===== src/rtl/alu_pkg.sv =====
// Shared ALU definitions for the EX-stage divider: op encodings, sequencer
// states and the RISC-V corner-case constants.
package alu_pkg;

    localparam int ALU_XLEN = 32;

    typedef enum logic [1:0] {
        OP_DIV  = 2'b00,
        OP_DIVU = 2'b01,
        OP_REM  = 2'b10,
        OP_REMU = 2'b11
    } div_op_e;

    typedef enum logic [1:0] {
        ST_IDLE = 2'd0,
        ST_RUN  = 2'd1,
        ST_DONE = 2'd2
    } div_state_e;

    // Quotient returned for any divide by zero.
    localparam logic [ALU_XLEN-1:0] DIV_ZERO_Q    = '1;
    // Most negative value; dividing it by -1 overflows in signed mode.
    localparam logic [ALU_XLEN-1:0] SOVF_DIVIDEND = {1'b1, {(ALU_XLEN-1){1'b0}}};

    // Signed ops have op[0] clear.
    function automatic logic op_is_signed(input logic [1:0] op);
        return ~op[0];
    endfunction

    // Remainder ops have op[1] set.
    function automatic logic op_is_rem(input logic [1:0] op);
        return op[1];
    endfunction

endpackage


===== src/rtl/div_result_cache.sv =====
// Single-entry result cache: holds the operands and sign of the last division
// the core completed, together with its quotient and remainder.
module div_result_cache
    import alu_pkg::*;
#(
    parameter int XLEN = ALU_XLEN
) (
    input  logic            sys_clk,
    input  logic            sys_arstn,
    input  logic            wr_en_i,
    input  logic [XLEN-1:0] wr_dividend_i,
    input  logic [XLEN-1:0] wr_divisor_i,
    input  logic            wr_sign_i,
    input  logic [XLEN-1:0] wr_quotient_i,
    input  logic [XLEN-1:0] wr_remainder_i,
    input  logic [XLEN-1:0] lk_dividend_i,
    input  logic [XLEN-1:0] lk_divisor_i,
    input  logic            lk_sign_i,
    output logic            hit_o,
    output logic [XLEN-1:0] quotient_o,
    output logic [XLEN-1:0] remainder_o
);

    logic            valid_q, valid_d;
    logic [XLEN-1:0] dividend_q, dividend_d;
    logic [XLEN-1:0] divisor_q, divisor_d;
    logic            sign_q, sign_d;
    logic [XLEN-1:0] quot_q, quot_d;
    logic [XLEN-1:0] rem_q, rem_d;

    // Next entry: hold unless a completed core result is being written.
    always_comb begin
        valid_d    = valid_q;
        dividend_d = dividend_q;
        divisor_d  = divisor_q;
        sign_d     = sign_q;
        quot_d     = quot_q;
        rem_d      = rem_q;
        if (wr_en_i) begin
            valid_d    = 1'b1;
            dividend_d = wr_dividend_i;
            divisor_d  = wr_divisor_i;
            sign_d     = wr_sign_i;
            quot_d     = wr_quotient_i;
            rem_d      = wr_remainder_i;
        end
    end

    // Entry storage; only reset invalidates it.
    always_ff @(posedge sys_clk or negedge sys_arstn) begin
        if (!sys_arstn) begin
            valid_q    <= 1'b0;
            dividend_q <= '0;
            divisor_q  <= '0;
            sign_q     <= 1'b0;
            quot_q     <= '0;
            rem_q      <= '0;
        end else begin
            valid_q    <= valid_d;
            dividend_q <= dividend_d;
            divisor_q  <= divisor_d;
            sign_q     <= sign_d;
            quot_q     <= quot_d;
            rem_q      <= rem_d;
        end
    end

    assign hit_o       = valid_q && (dividend_q == lk_dividend_i) &&
                         (divisor_q == lk_divisor_i) && (sign_q == lk_sign_i);
    assign quotient_o  = quot_q;
    assign remainder_o = rem_q;

endmodule


===== src/rtl/div_sequencer.sv =====
// Sequencer for the iterative divider core: resolves divide-by-zero and signed
// overflow locally, reuses the cached result for repeated operands, otherwise
// runs the core under a watchdog and strobes the selected result for one cycle.
module div_sequencer
    import alu_pkg::*;
#(
    parameter int XLEN    = ALU_XLEN,
    parameter int MAX_CYC = 40
) (
    input  logic            sys_clk,
    input  logic            sys_arstn,
    input  logic            flush_i,
    input  logic            req_valid_i,
    output logic            req_ready_o,
    input  logic [1:0]      op_i,
    input  logic [XLEN-1:0] dividend_i,
    input  logic [XLEN-1:0] divisor_i,
    output logic            rsp_valid_o,
    output logic [XLEN-1:0] rsp_data_o,
    output logic            busy_o,
    output logic            err_o,
    output logic            dv_start_o,
    output logic            dv_kill_o,
    output logic            dv_sign_o,
    output logic [XLEN-1:0] dv_dividend_o,
    output logic [XLEN-1:0] dv_divisor_o,
    input  logic [XLEN-1:0] dv_quotient_i,
    input  logic [XLEN-1:0] dv_remainder_i,
    input  logic            dv_finish_i
);

    localparam int            CW       = $clog2(MAX_CYC + 1);
    localparam logic [CW-1:0] CNT_LAST = CW'(MAX_CYC - 1);

    div_state_e      state_q, state_d;
    logic            rem_sel_q, rem_sel_d;
    logic            sign_q, sign_d;
    logic [XLEN-1:0] dividend_q, dividend_d;
    logic [XLEN-1:0] divisor_q, divisor_d;
    logic [XLEN-1:0] quot_q, quot_d;
    logic [XLEN-1:0] rem_q, rem_d;
    logic [CW-1:0]   cnt_q, cnt_d;
    logic            err_q, err_d;

    logic            accept;
    logic            lk_sign;
    logic            is_div0;
    logic            is_sovf;
    logic            first_run;
    logic            finish_ok;
    logic            timeout;
    logic            cache_hit;
    logic            cache_wr;
    logic [XLEN-1:0] cache_quot;
    logic [XLEN-1:0] cache_rem;

    assign req_ready_o = (state_q == ST_IDLE) && !flush_i;
    assign accept      = req_valid_i && req_ready_o;
    assign lk_sign     = op_is_signed(op_i);
    assign is_div0     = (divisor_i == '0);
    assign is_sovf     = lk_sign && (dividend_i == SOVF_DIVIDEND) && (divisor_i == '1);
    // The cycle counter is cleared on entry to RUN, so zero marks the start cycle.
    assign first_run   = (cnt_q == '0);
    // A finish strobe coinciding with the start pulse is stale and ignored.
    assign finish_ok   = dv_finish_i && !first_run;
    assign timeout     = (cnt_q == CNT_LAST) && !finish_ok;

    div_result_cache #(
        .XLEN (XLEN)
    ) u_cache (
        .sys_clk        (sys_clk),
        .sys_arstn      (sys_arstn),
        .wr_en_i        (cache_wr),
        .wr_dividend_i  (dividend_q),
        .wr_divisor_i   (divisor_q),
        .wr_sign_i      (sign_q),
        .wr_quotient_i  (dv_quotient_i),
        .wr_remainder_i (dv_remainder_i),
        .lk_dividend_i  (dividend_i),
        .lk_divisor_i   (divisor_i),
        .lk_sign_i      (lk_sign),
        .hit_o          (cache_hit),
        .quotient_o     (cache_quot),
        .remainder_o    (cache_rem)
    );

    // Next-state, operand/result capture and the per-cycle control strobes.
    always_comb begin
        state_d     = state_q;
        rem_sel_d   = rem_sel_q;
        sign_d      = sign_q;
        dividend_d  = dividend_q;
        divisor_d   = divisor_q;
        quot_d      = quot_q;
        rem_d       = rem_q;
        cnt_d       = '0;
        err_d       = err_q;
        cache_wr    = 1'b0;
        dv_start_o  = 1'b0;
        dv_kill_o   = 1'b0;
        rsp_valid_o = 1'b0;
        busy_o      = 1'b0;
        case (state_q)
            ST_IDLE: begin
                busy_o = req_valid_i && !flush_i;
                if (accept) begin
                    rem_sel_d  = op_is_rem(op_i);
                    sign_d     = lk_sign;
                    dividend_d = dividend_i;
                    divisor_d  = divisor_i;
                    if (is_div0) begin
                        quot_d  = DIV_ZERO_Q;
                        rem_d   = dividend_i;
                        state_d = ST_DONE;
                    end else if (is_sovf) begin
                        quot_d  = SOVF_DIVIDEND;
                        rem_d   = '0;
                        state_d = ST_DONE;
                    end else if (cache_hit) begin
                        quot_d  = cache_quot;
                        rem_d   = cache_rem;
                        state_d = ST_DONE;
                    end else begin
                        state_d = ST_RUN;
                    end
                end
            end
            ST_RUN: begin
                busy_o     = 1'b1;
                dv_start_o = first_run;
                if (flush_i) begin
                    dv_kill_o = 1'b1;
                    state_d   = ST_IDLE;
                end else if (finish_ok) begin
                    quot_d   = dv_quotient_i;
                    rem_d    = dv_remainder_i;
                    cache_wr = 1'b1;
                    state_d  = ST_DONE;
                end else if (timeout) begin
                    dv_kill_o = 1'b1;
                    err_d     = 1'b1;
                    quot_d    = '1;
                    rem_d     = '1;
                    state_d   = ST_DONE;
                end else begin
                    cnt_d = cnt_q + CW'(1);
                end
            end
            ST_DONE: begin
                rsp_valid_o = !flush_i;
                state_d     = ST_IDLE;
            end
            default: begin
                state_d = ST_IDLE;
            end
        endcase
    end

    // State, operand and result registers; reset also clears the sticky error.
    always_ff @(posedge sys_clk or negedge sys_arstn) begin
        if (!sys_arstn) begin
            state_q    <= ST_IDLE;
            rem_sel_q  <= 1'b0;
            sign_q     <= 1'b0;
            dividend_q <= '0;
            divisor_q  <= '0;
            quot_q     <= '0;
            rem_q      <= '0;
            cnt_q      <= '0;
            err_q      <= 1'b0;
        end else begin
            state_q    <= state_d;
            rem_sel_q  <= rem_sel_d;
            sign_q     <= sign_d;
            dividend_q <= dividend_d;
            divisor_q  <= divisor_d;
            quot_q     <= quot_d;
            rem_q      <= rem_d;
            cnt_q      <= cnt_d;
            err_q      <= err_d;
        end
    end

    assign rsp_data_o    = rsp_valid_o ? (rem_sel_q ? rem_q : quot_q) : '0;
    assign err_o         = err_q;
    assign dv_sign_o     = sign_q;
    assign dv_dividend_o = dividend_q;
    assign dv_divisor_o  = divisor_q;

endmodule


===== config.mk =====
export PLATFORM = ihp-sg13g2
export DESIGN_NAME = div_sequencer
export DESIGN_NICKNAME = d
export VERILOG_FILES = /design/src/rtl/alu_pkg.sv /design/src/rtl/div_result_cache.sv /design/src/rtl/div_sequencer.sv
export SDC_FILE = /design/constraint.sdc
export NUM_CORES = 1
export LEC_CHECK = 0
export ABC_CLOCK_PERIOD_IN_PS = 3100
export BUFFER_PORTS_ARGS = -buffer_cell sg13g2_buf_2
export CELL_PAD_IN_SITES_DETAIL_PLACEMENT = 0
export CELL_PAD_IN_SITES_GLOBAL_PLACEMENT = 1
export CORE_MARGIN = 25
export CORE_UTILIZATION = 40
export CTS_BUF_LIST = sg13g2_buf_16
export DETAILED_ROUTE_END_ITERATION = 8
export GPL_TIMING_DRIVEN = 0
export PLACE_DENSITY_LB_ADDON = 0.12
export SLEW_MARGIN = 20
export SYNTH_ARGS = -nofsm -noshare
export SYNTH_HDL_FRONTEND = slang
export SYNTH_SLANG_ARGS = --single-unit

===== constraint.sdc =====
create_clock -name sys_clk -period 3.1 [get_ports sys_clk]
set_input_delay 0.155 -clock sys_clk [delete_from_list [all_inputs] [get_ports sys_clk]]
set_output_delay 0.155 -clock sys_clk [all_outputs]
set_load 0.02 [all_outputs]

# Yosys cells after proc, flatten, opt, wreduce, memory -nomap -nowiden
# Index checks and enable logic that the tools add are counted.
[word_totals]
reg_bits = 269
input_bits = 135
out_inout_bits = 103
wordCells = 92
[op_classes]
add_sub_neg = 1
eq_ne = 13
mux = 39
n_bitwise = 3
n_reduce_logical = 21
[op_table]
columns = ["op", "n"]
rows = [
  ["32-bit 2-to-1 mux", 15],
  ["32-bit case mux with 2 select lines", 2],
  ["32-bit equality test", 2],
  ["32-bit equality test (second input constant)", 2],
  ["32-bit zero test", 1],
  ["6-bit 2-to-1 mux", 4],
  ["2-bit 2-to-1 mux", 7],
  ["1-bit logical AND", 10],
  ["1-bit 2-to-1 mux", 9],
  ["4-bit != test (second input constant)", 2],
  ["6-bit by 1-bit adder with 6-bit output (second input constant)", 1],
  ["6-bit equality test (second input constant)", 1],
  ["6-bit zero test", 1],
  ["5-bit AND reduction", 1],
  ["2-bit != test (second input constant)", 2],
  ["2-bit case mux with 2 select lines", 1],
  ["2-bit AND reduction", 2],
  ["4-bit AND reduction", 1],
  ["1-bit zero test", 3],
  ["3-bit != test (second input constant)", 1],
  ["1-bit NOT", 3],
  ["2-bit by 1-bit equality test with 1-bit output (second input constant)", 1],
  ["2-bit equality test (second input constant)", 1],
  ["2-bit zero test", 1],
  ["other kinds (3)", 3],
]

# Longest topological paths before layout
# Gate-level depths: netlist of the first run.
[logic_depth]
depth_word = 9
mapped_depth = 10
depth_no_buf = 7

# Hierarchy
# Synthesis of the first run repeated with hierarchy kept, for this count alone.
[unflattened]
cells_unflattened = 1203
hier_area_um2 = 23737.2
[by_module_without_submodules]
columns = ["module", "instances", "cells_per_inst", "area_per_inst_um2", "seq_area_each_um2"]
rows = [
  ["div_sequencer", 1, 780, 13520.8, 6809.4],
  ["div_result_cache", 1, 423, 10216.4, 6368.5],
]

# Worst setup path before layout of the first run
# OpenSTA, ideal clock, no wires.
[synth_timing]
path_type = "register to register"
start = "register u_cache.dividend_q[1]"
end = "register quot_q[31]"
setup_ns = 0.122
arrival_ns = 1.415
setup_slack_ns = 1.563
path_stages_with_launch = 11
n_path_buf = 3
synth_period_minus_slack_ns = 1.537
path_cell_list = "dfrbpq_1 -> nor2b_1 -> nor4_1 -> nand4_1 -> nor4_1 -> nand4_1 -> a221oi_1 -> buf_2 -> buf_16 -> buf_16 -> mux2_1"
[synth_between]
elab_chain_cells = 6
[synth_lines]
columns = ["item", "line", "text"]
rows = [
  ["from (decl)", "div_result_cache.sv:25", "logic [XLEN-1:0] dividend_q, dividend_d;"],
  ["from (signal assigned)", "div_result_cache.sv:60", "dividend_q <= dividend_d;"],
  ["32-bit equality test", "div_result_cache.sv:68", "assign hit_o = valid_q && (dividend_q == lk_dividend_i) &&"],
  ["1-bit logical AND (2 in series)", "div_result_cache.sv:68", ""],
  ["1-bit logical AND", "div_result_cache.sv:69", "(divisor_q == lk_divisor_i) && (sign_q == lk_sign_i);"],
  ["4-bit != test (no line)", "--", ""],
  ["5-bit AND reduction (no line)", "--", ""],
  ["to (signal assigned)", "div_sequencer.sv:177", "quot_q <= quot_d;"],
  ["to (decl)", "div_sequencer.sv:40", "logic [XLEN-1:0] quot_q, quot_d;"],
]
# No other way between the ends.
# A chain may end at the register's enable or synchronous reset.

# Final worst setup path of the first run
[layout_timing]
start = "register u_cache.dividend_q[30]"
end = "register quot_q[18]"
# Same word-level chain as after synthesis.

==> results_dict.tcl, run 1 <==
set metrics [dict create \
    status "finished clean" \
    hp-class "in -> reg" \
    grt_start_max_net_pins 9 \
    cts_tree "built" \
    synth_cell_type_count 27 \
    initial_core_util_pct 40.9 \
    cts_resized 0 \
    synthTopCellsByArea "dfrbpq_1 (56%), mux2_1 (20%), a21oi_1 (4.9%), xnor2_1 (2.5%), nor2b_1 (2.4%)" \
    synthesis.nets 1280 \
    r2r-end "quot_q[18]" \
    die_w_um 293 \
    area.growth.synth_to_final_pct 22.0 \
    root_buffer "buf_16" \
    core_mm2 0.0576 \
    combPwrFrac_pct 21.6 \
    clock_skew_ps 6.63 \
    rsz0062_at_grt "no" \
    irDropWorstVdd_uv 7580 \
    grt_pass1_vias 10657 \
    power.density_mw_per_mm2 467 \
    endpoint "quot_q[18]" \
    worst_pin_slew_ps 424 \
    required_ps 3240 \
    postCtsSetupRepairBufs 0 \
    finalHoldViolCount 0 \
    routed_wl_mm 62.5 \
    reg2reg_from "u_cache.dividend_q[30]" \
    synth_top_area_cell "dfrbpq_1" \
    cts_hold_buffers 0 \
    tapCellCount 0 \
    cp-startpoint "u_cache.dividend_q[30]" \
    utilization_pct 49.9 \
    dp_hpwl_mm 51.7 \
    antenna_found_initial 0 \
    grt-ovfl-total 0 \
    clk_pin_slew_ps 30 \
    slew_viol_final 0 \
    place.gp.congestion 0.563 \
    die_y_um 293 \
    cts_buffer_depth 3 \
    routed-via-count 9784 \
    port_buffers 237 \
    dp_slack_ps 179 \
    wl_metal2_mm 31.2 \
    power.leakage_uw 2.00 \
    io_pins 238 \
    cts-buffers-inserted 43 \
    period_share_pct 89.7 \
    final.setup.worst_slack_ps 319 \
    synth_top_area_share_pct 55.9 \
    first_pass_iters 4 \
    cts.sinks 269 \
    crit_type "reg -> reg" \
    layout.nets 1673 \
    metal4WireLength_mm 1.29 \
    cap_violations 0 \
    period_minus_slack_ps 2780 \
    yosysSeqAreaShare_pct 55.9 \
    via_per_inst 6.34 \
    grt_pass1_wl_mm 88.2 \
    netlist_instances 1145 \
    setup_viol 0 \
    remaining_drc_errors 0 \
    syn-cell-area_mm2 0.0236 \
    crit_path_end_kind "register" \
    clock_latency_ps 270 \
    rows 63 \
    antenna_left 0 \
    power_frac_clock_pct 25.5 \
    wl_metal3_mm 29.9 \
    power_switching_uw 3070 \
    cp_data_arrival_time_ps 2920 \
    r2r_setup_slack_ps 320 \
    worstSetupStartpointType "register" \
    routedWlPerCell_um 40.5 \
    intPower_uw 10300 \
    avgSynthCellArea_um2 20.6 \
    drive_gt1_share_pct 19.3 \
    diodes 0 \
    relSlewSlack_pct 83.1 \
    swShare_pct 22.9 \
    ys_ff_latch 269 \
    timing.fmax_mhz 360 \
    drv_fanout 0 \
    cp_max_fo 8 \
    dieArea_mm2 0.0857 \
    drtIter0Drc 479 \
    synth_warnings 1 \
    p_seq_share_pct 52.9 \
    htree_levels 3 \
    r2r_cells 11 \
    track_usage_pct 9.45 \
]
==> worst max-delay path, stage by stage (launching register included) <==
cell      delay (ps)
dfrbpq_1         190
xnor2_1          230
nand4_1          200
nor3_1           280
nand4_1          280
a221oi_1         230
buf_2            160
buf_16            90
buf_1            340
buf_16           180
buf_1            250
mux2_1           220
==> cells by family (layout without fill, tap and decap cells) <==
logic type | count (synthesis) | after routing | synth area share (%)
muxes | 255 | 255 | 19.6
xor gates and xnor gates | 44 | 44 | 2.71
DFF | 269 | 269 | 55.9
buffers and inverters | 163 | 561 | 5.38
AOI/OAI and AO/OA | 179 | 179 | 7.25
and+or+nand+nor | 235 | 235 | 9.08
==> state kept, by name, summed over array words and instances, names as in the netlist <==
signal,cells
cnt_q,6
dv_dividend_o,32
dv_divisor_o,32
dv_sign_o,1
err_o,1
quot_q,32
rem_q,32
rem_sel_q,1
state_q,2
u_cache.dividend_q,32
u_cache.divisor_q,32
u_cache.quotient_o,32
u_cache.remainder_o,32
u_cache.sign_q,1
u_cache.valid_q,1
==> cells in the final DEF, fill, tap and decap left out, types with 3 or more instances in the layout <==
| cell | synthesis | final |
|---|---|---|
| dfrbpq_1 | 269 | 269 |
| mux2_1 | 255 | 255 |
| buf_2 | 2 | 239 |
| buf_1 | 63 | 174 |
| a21oi_1 | 127 | 127 |
| inv_1 | 91 | 91 |
| nor2b_1 | 62 | 62 |
| buf_16 | 6 | 55 |
| nor2_1 | 47 | 47 |
| a22oi_1 | 44 | 44 |
| xnor2_1 | 41 | 41 |
| nand3_1 | 33 | 33 |
| nor4_1 | 26 | 26 |
| nand4_1 | 26 | 26 |
| nand2_1 | 18 | 18 |
| o21ai_1 | 7 | 7 |
| nand2b_1 | 6 | 6 |
| nor3_1 | 6 | 6 |
| or2_1 | 4 | 4 |
| and3_1 | 3 | 3 |
| xor2_1 | 3 | 3 |
==> routing by layer <==
metal	global-route usage [%]	part of all wire [%]	vias up
Metal5	0	0	-
Metal1	-	-	5019
Metal4	0.0855	2.1	0
Metal3	16.1	48	153
Metal2	22.3	50	4612
==> layout make-up <==
cell class	count	area, µm²
plain buffers	72	771
clock buffers	49	2220
clock inverters	1	10.9
fillers	3244	28900
inverters	91	495
multi-input cells	713	9110
flip-flops and latches	269	13200
repair buffers	348	2960
==> stage by stage <==
stage	instance area [µm²]	cells	power (µW)	TNS [ps]	hold WS, ps
CTS	28700	1543	13500	0	51.3
floorplan	23600	1145	8860	0	237
detailed placement	26500	1493	10100	0	280
global placement	25700	1382	9980	-168550	275
global route	28700	1543	14000	0	48.9
finish	28700	1543	13400	0	87.6
==> cells in the mapped netlist, drive strengths merged <==
| cell type | number |
|---|---|
| nand4 | 26 |
| xnor2 | 41 |
| nor2 | 48 |
| o21ai | 7 |
| and2 | 1 |
| nor3 | 6 |
| nand2 | 18 |
| a21oi | 127 |
| mux2 | 255 |
| and3 | 3 |
| xor2 | 3 |
| inv | 91 |
| or2 | 4 |
| nand3 | 33 |
| buf | 72 |
| and4 | 1 |
| a221oi | 1 |
| a22oi | 44 |
| nor2b | 62 |
| nand2b | 6 |
| nor4 | 27 |
| dfrbpq | 269 |
==> worst min path at each step <==
stage / startpoint / end / slack, ps / cells after the start
floorplan: op_i[0] / dv_sign_o / 240 / 1
global placement: err_o / err_o / 280 / 1
detailed placement: err_o / err_o / 280 / 1
CTS: dv_quotient_i[27] / u_cache.quotient_o[27] / 50 / 2
global route: dv_quotient_i[25] / u_cache.quotient_o[25] / 50 / 2
finish: dv_remainder_i[25] / u_cache.remainder_o[25] / 90 / 2
==> power groups by stage <==
stage | registers (µW) | clock network (µW) | logic, µW
final | 7100 | 3420 | 2890
after global routing | 7230 | 3570 | 3180
after CTS | 7110 | 3430 | 2930
after detailed placement | 7130 | 0 | 2930
after global placement | 7170 | 0 | 2800
after floorplan | 7180 | 0 | 1680
(Power assumes the default switching activity.)
==> run 2, diff against run 1 <==
==> constraint.sdc (replaced) <==
create_clock -name sys_clk -period 3.1 [get_ports sys_clk]
set_input_delay 0.62 -clock sys_clk [delete_from_list [all_inputs] [get_ports sys_clk]]
set_output_delay 0.62 -clock sys_clk [all_outputs]
set_load 0.02 [all_outputs]
==> run 2 against run 1 <==
Design area is essentially flat. Register-to-register slack improved by 180 ps. Critical endpoint unchanged. Wire length is essentially flat. Non-clock buffer count unchanged. Clock skew is essentially flat. Via count hardly changed. Sequential share of layout area is essentially flat. Clock-buffer cell count stayed put. Highest routed layer unchanged. Largest power group unchanged. Final cell count did not move. Die area unchanged.
==> results_dict.tcl, run 2 (synthesized netlist as in run 1, its figures left out) <==
set metrics [dict create \
    path_buf_inv 6 \
    reg2reg_from "u_cache.dividend_q[30]" \
    clock_skew_ps 6.69 \
    path_delay_family "simple AND/OR/NAND/NOR gates" \
    cts_tree "built" \
    power.leakage_uw 2.00 \
    place.gp.congestion 0.563 \
    irDropWorstVdd_uv 7580 \
    io_pins 238 \
    routedWlPerCell_um 40.5 \
    setup_viol 0 \
    cp_max_fo 8 \
    power.density_mw_per_mm2 467 \
    slew_viol_final 0 \
    area.growth.synth_to_final_pct 22.0 \
    drive_gt1_share_pct 19.4 \
    cts-buffers-inserted 43 \
    core_mm2 0.0576 \
    worst_pin_slew_ps 349 \
    remaining_drc_errors 0 \
    die_w_um 293 \
    drv_fanout 0 \
    finalHoldViolCount 0 \
    hp-start "err_o" \
    dp_hpwl_mm 51.7 \
    die_y_um 293 \
    r2r_cells 11 \
    layout.nets 1673 \
    diodes 0 \
    initial_core_util_pct 40.9 \
    status "finished clean" \
    clk_pin_slew_ps 20 \
    hp-class "reg -> reg" \
    cts.sinks 269 \
    r2r_setup_slack_ps 500 \
    worstSetupStartpointType "input pin" \
    relSlewSlack_pct 86.1 \
    antenna_left 0 \
    holdPathStages 1 \
    first_pass_iters 4 \
    min_to "err_o" \
    layout_common_cells "dfrbpq_1 (269), mux2_1 (255), buf_2 (240)" \
    cts_resized 0 \
    htree_levels 3 \
    period_share_pct 93.0 \
    cp_data_arrival_time_ps 3030 \
    grt-ovfl-total 0 \
    slowest_delay_ps 260 \
    required_ps 3240 \
    antenna_found_initial 0 \
    grt_pass1_wl_mm 88.2 \
    dieArea_mm2 0.0857 \
    rsz0062_at_grt "no" \
    final.setup.tns_ps 0 \
    mostFrequentLayoutCell "dfrbpq_1" \
    grt_start_max_net_pins 9 \
    crit_path_end_kind "register" \
    path_common_cell "buf_2" \
    cts_buffer_depth 3 \
    drtIter0Drc 478 \
    crit_type "in -> reg" \
    root_buffer "buf_16" \
    cap_violations 0 \
    clock_latency_ps 270 \
    cpMaxStageDelayCell "nor4_1" \
    total_power_uw 13400 \
    period_minus_slack_ps 2880 \
    via_per_inst 6.34 \
    crit_chain "buf_2 -> nor4_1 -> nand4_1 -> nor3_1 -> nand4_1 -> and2_1 -> a221oi_1 -> buf_2 -> buf_16 -> buf_2 -> buf_16 -> buf_1 -> mux2_1" \
    tapCellCount 0 \
    port_buffers 237 \
    fill_cells 3244 \
    routed_wl_mm 62.5 \
    r2r-end "quot_q[18]" \
    track_usage_pct 9.45 \
    grt_pass1_vias 10657 \
    rows 63 \
    cts_hold_buffers 0 \
    routed-via-count 9780 \
    timing.fmax_mhz 347 \
    postCtsSetupRepairBufs 0 \
    cp-startpoint "dividend_i[9]" \
]
## run 2: how the worst max path moves through the flow
| stage | slack, ps | depth (start not counted) | endpoint |
|---|---|---|---|
| global route | 30 | 12 | quot_q[18] |
| detailed placement | -290 | 13 | quot_q[25] |
| CTS | 7 | 13 | quot_q[24] |
| finish | 220 | 13 | quot_q[18] |
| floorplan | 1100 | 5 | busy_o |
| global placement | -1290 | 1 | u_cache.divisor_q[17] |
## run 2: power breakdown
| group | internal [µW] | switching [µW] | total, µW |
|---|---|---|---|
| clock | 2300 | 1120 | 3420 |
| sequential | 6560 | 541 | 7100 |
| combinational | 1480 | 1410 | 2890 |
| total | 10300 | 3070 | 13400 |
## run 2: through the flow
| step | hold slack, ps | instances | worst slack, ps | util (%) | instance area (µm²) |
|---|---|---|---|---|---|
| after floorplan | 281 | 1145 | 1100 | - | 23600 |
| after global placement | 275 | 1382 | -1290 | 44.6 | 25700 |
| after detailed placement | 280 | 1493 | -286 | 46.0 | 26500 |
| after CTS | 286 | 1543 | 6.77 | 49.9 | 28700 |
| after global routing | 311 | 1543 | 31.2 | 49.9 | 28700 |
| final | 282 | 1543 | 216 | 49.9 | 28700 |
## run 2: metal layers
layer / routed length [µm] / share of wire (%) / GRT usage (%)
Metal2: 31200 / 50 / 22.3
Metal3: 29900 / 48 / 16.1
Metal4: 1290 / 2.1 / 0.0855
Metal5: 0 / 0 / 0
## run 2: area by class of cell
type                       count  area (µm²)  share of cell area [%]
buffer                        72         771                    2.68
inverter                      91         495                    1.72
multi-input combinational    713        9110                    31.7
clock inverter                 1        10.9                  0.0379
sequential                   269       13200                    45.8
clock buffer                  49        2220                    7.73
timing repair buffer         348        2960                    10.3
## run 2: worst reg2reg max path, stage by stage (launching register included)
cell,delay [ps]
dfrbpq_1,190
xnor2_1,230
nand4_1,200
nor3_1,280
nand4_1,280
a221oi_1,230
buf_2,160
buf_16,90
buf_2,210
buf_16,140
buf_1,250
mux2_1,220
==> run 3, diff against run 2 <==
Settings changed: CORE_UTILIZATION 40 to 38.
==> run 3 against run 2 <==
Global-route usage down 0.31 points. Combinational power about the same. Core utilization down 2.7 points. Via count up 0.52%. Critical path type unchanged. Critical endpoint is now quot_q[24]. Largest cell class unchanged. Highest routed layer is now Metal5.
==> results_dict.tcl, run 3 (synthesized netlist as in run 1, its figures left out) <==
set metrics [dict create \
    whs_ps 279 \
    crit_path_end_kind "register" \
    timing.fmax_mhz 356 \
    relSlewSlack_pct 86.3 \
    diodes 0 \
    drive_gt1_share_pct 19.4 \
    cp_max_fo 8 \
    remaining_drc_errors 0 \
    power.leakage_uw 2.21 \
    rows 65 \
    cts.sinks 269 \
    rsz0062_at_grt "no" \
    dieArea_mm2 0.0894 \
    worstSetupStartpointType "input pin" \
    antenna_left 0 \
    grt_pass1_wl_mm 89.1 \
    grt_pass1_vias 10717 \
    hp-class "reg -> reg" \
    via_per_inst 6.36 \
    clk_pin_slew_ps 20 \
    place.gp.congestion 0.556 \
    slew_viol_final 0 \
    power.density_mw_per_mm2 466 \
    wl_metal3_mm 30.1 \
    port_buffers 237 \
    cp_data_arrival_time_ps 2950 \
    area.growth.synth_to_final_pct 22.1 \
    period_minus_slack_ps 2810 \
    status "finished clean" \
    routed_wl_mm 63.4 \
    track_usage_pct 9.14 \
    clock_latency_ps 260 \
    antenna_found_initial 0 \
    dp_hpwl_mm 52.3 \
    clock_skew_ps 7.65 \
    wl_metal2_mm 31.9 \
    fin_area_mm2 0.0288 \
    initial_core_util_pct 38.6 \
    irDropWorstVdd_uv 5900 \
    core_mm2 0.0610 \
    layout_common_cells "dfrbpq_1 (269), mux2_1 (255), buf_2 (240)" \
    io_pins 238 \
    metal4WireLength_mm 1.37 \
    finalHoldViolCount 0 \
    drv_fanout 0 \
    worst_pin_slew_ps 343 \
    cts-buffers-inserted 43 \
    period_share_pct 90.5 \
    cts_hold_buffers 0 \
    grt-ovfl-total 0 \
    setup_viol 0 \
    first_pass_iters 5 \
    cap_violations 0 \
    cts_tree "built" \
    dpl_cell_area_mm2 0.0265 \
    crit_type "in -> reg" \
    drtIter0Drc 541 \
    die_w_um 299 \
    routedWlPerCell_um 41.0 \
    mostFrequentLayoutCell "dfrbpq_1" \
    layout.nets 1675 \
    htree_levels 3 \
    grt_start_max_net_pins 9 \
    die_y_um 299 \
    root_buffer "buf_16" \
    required_ps 3240 \
    cts_buffer_depth 3 \
    routed-via-count 9831 \
    tapCellCount 0 \
]
[run 3: cell types whose count changed in the layout (fill, tap and decap cells not counted)]
cell   before  now
buf_1     173  174
buf_4       0    1
[run 3: power breakdown]
part	total [µW]	internal, µW	switching, µW
Combinational	2880	1480	1400
Clock	3420	2300	1110
Sequential	7110	6560	545
[run 3: path summary, 6_finish.rpt]
kind	startpoint	end	slack, ps	cells past startpoint
setup / recovery	divisor_i[8]	quot_q[24]	290	13
hold / removal	err_o	err_o	280	1
setup reg to reg	u_cache.divisor_q[8]	quot_q[24]	540	12
hold reg to reg	err_o	err_o	280	1
max in group asynchronous	sys_arstn	u_cache.divisor_q[14]	1300	6
min in group asynchronous	sys_arstn	u_cache.quotient_o[27]	970	3
[run 3: worst max-delay path: stages]
cell	delay, ps
buf_2	80
xnor2_1	270
nand4_1	170
nor3_1	260
nand4_1	170
buf_4	120
a221oi_1	170
buf_2	150
buf_16	90
buf_2	220
buf_16	140
buf_1	250
mux2_1	220
[run 3: layout make-up]
type                    count  area [µm²]
plain buffers              72         771
clock inverters             1        10.9
repair buffers            350        2980
fillers                  3479       32200
multi-input cells         713        9110
inverters                  91         495
flip-flops and latches    269       13200
clock buffers              49        2220
[run 3: repair_timing]
item,in CTS,in global routing
setup buffers,0,1
setup endpoints to repair,10,6
resized for setup,1,0
cloned,0,0
pin swaps,0,1
[run 3: through the flow]
stage / total power, µW / util [%] / setup TNS, ps / std cells / setup slack, ps
finish: 13400 / 47.2 / 0 / 1545 / 294
global route: 14000 / 47.2 / 0 / 1545 / 110
CTS: 13500 / 47.2 / 0 / 1544 / 155
detailed placement: 10100 / 43.5 / -9170 / 1494 / -334
global placement: 9990 / 42.2 / -299510 / 1382 / -1300
floorplan: 8860 / - / 0 / 1145 / 1100
[run 3: metal layers]
metal / global-route usage, % / share of wire [%]
Metal2: 21.5 / 50
Metal3: 15.5 / 47
Metal4: 0.158 / 2.2
Metal5: 0 / 0.038
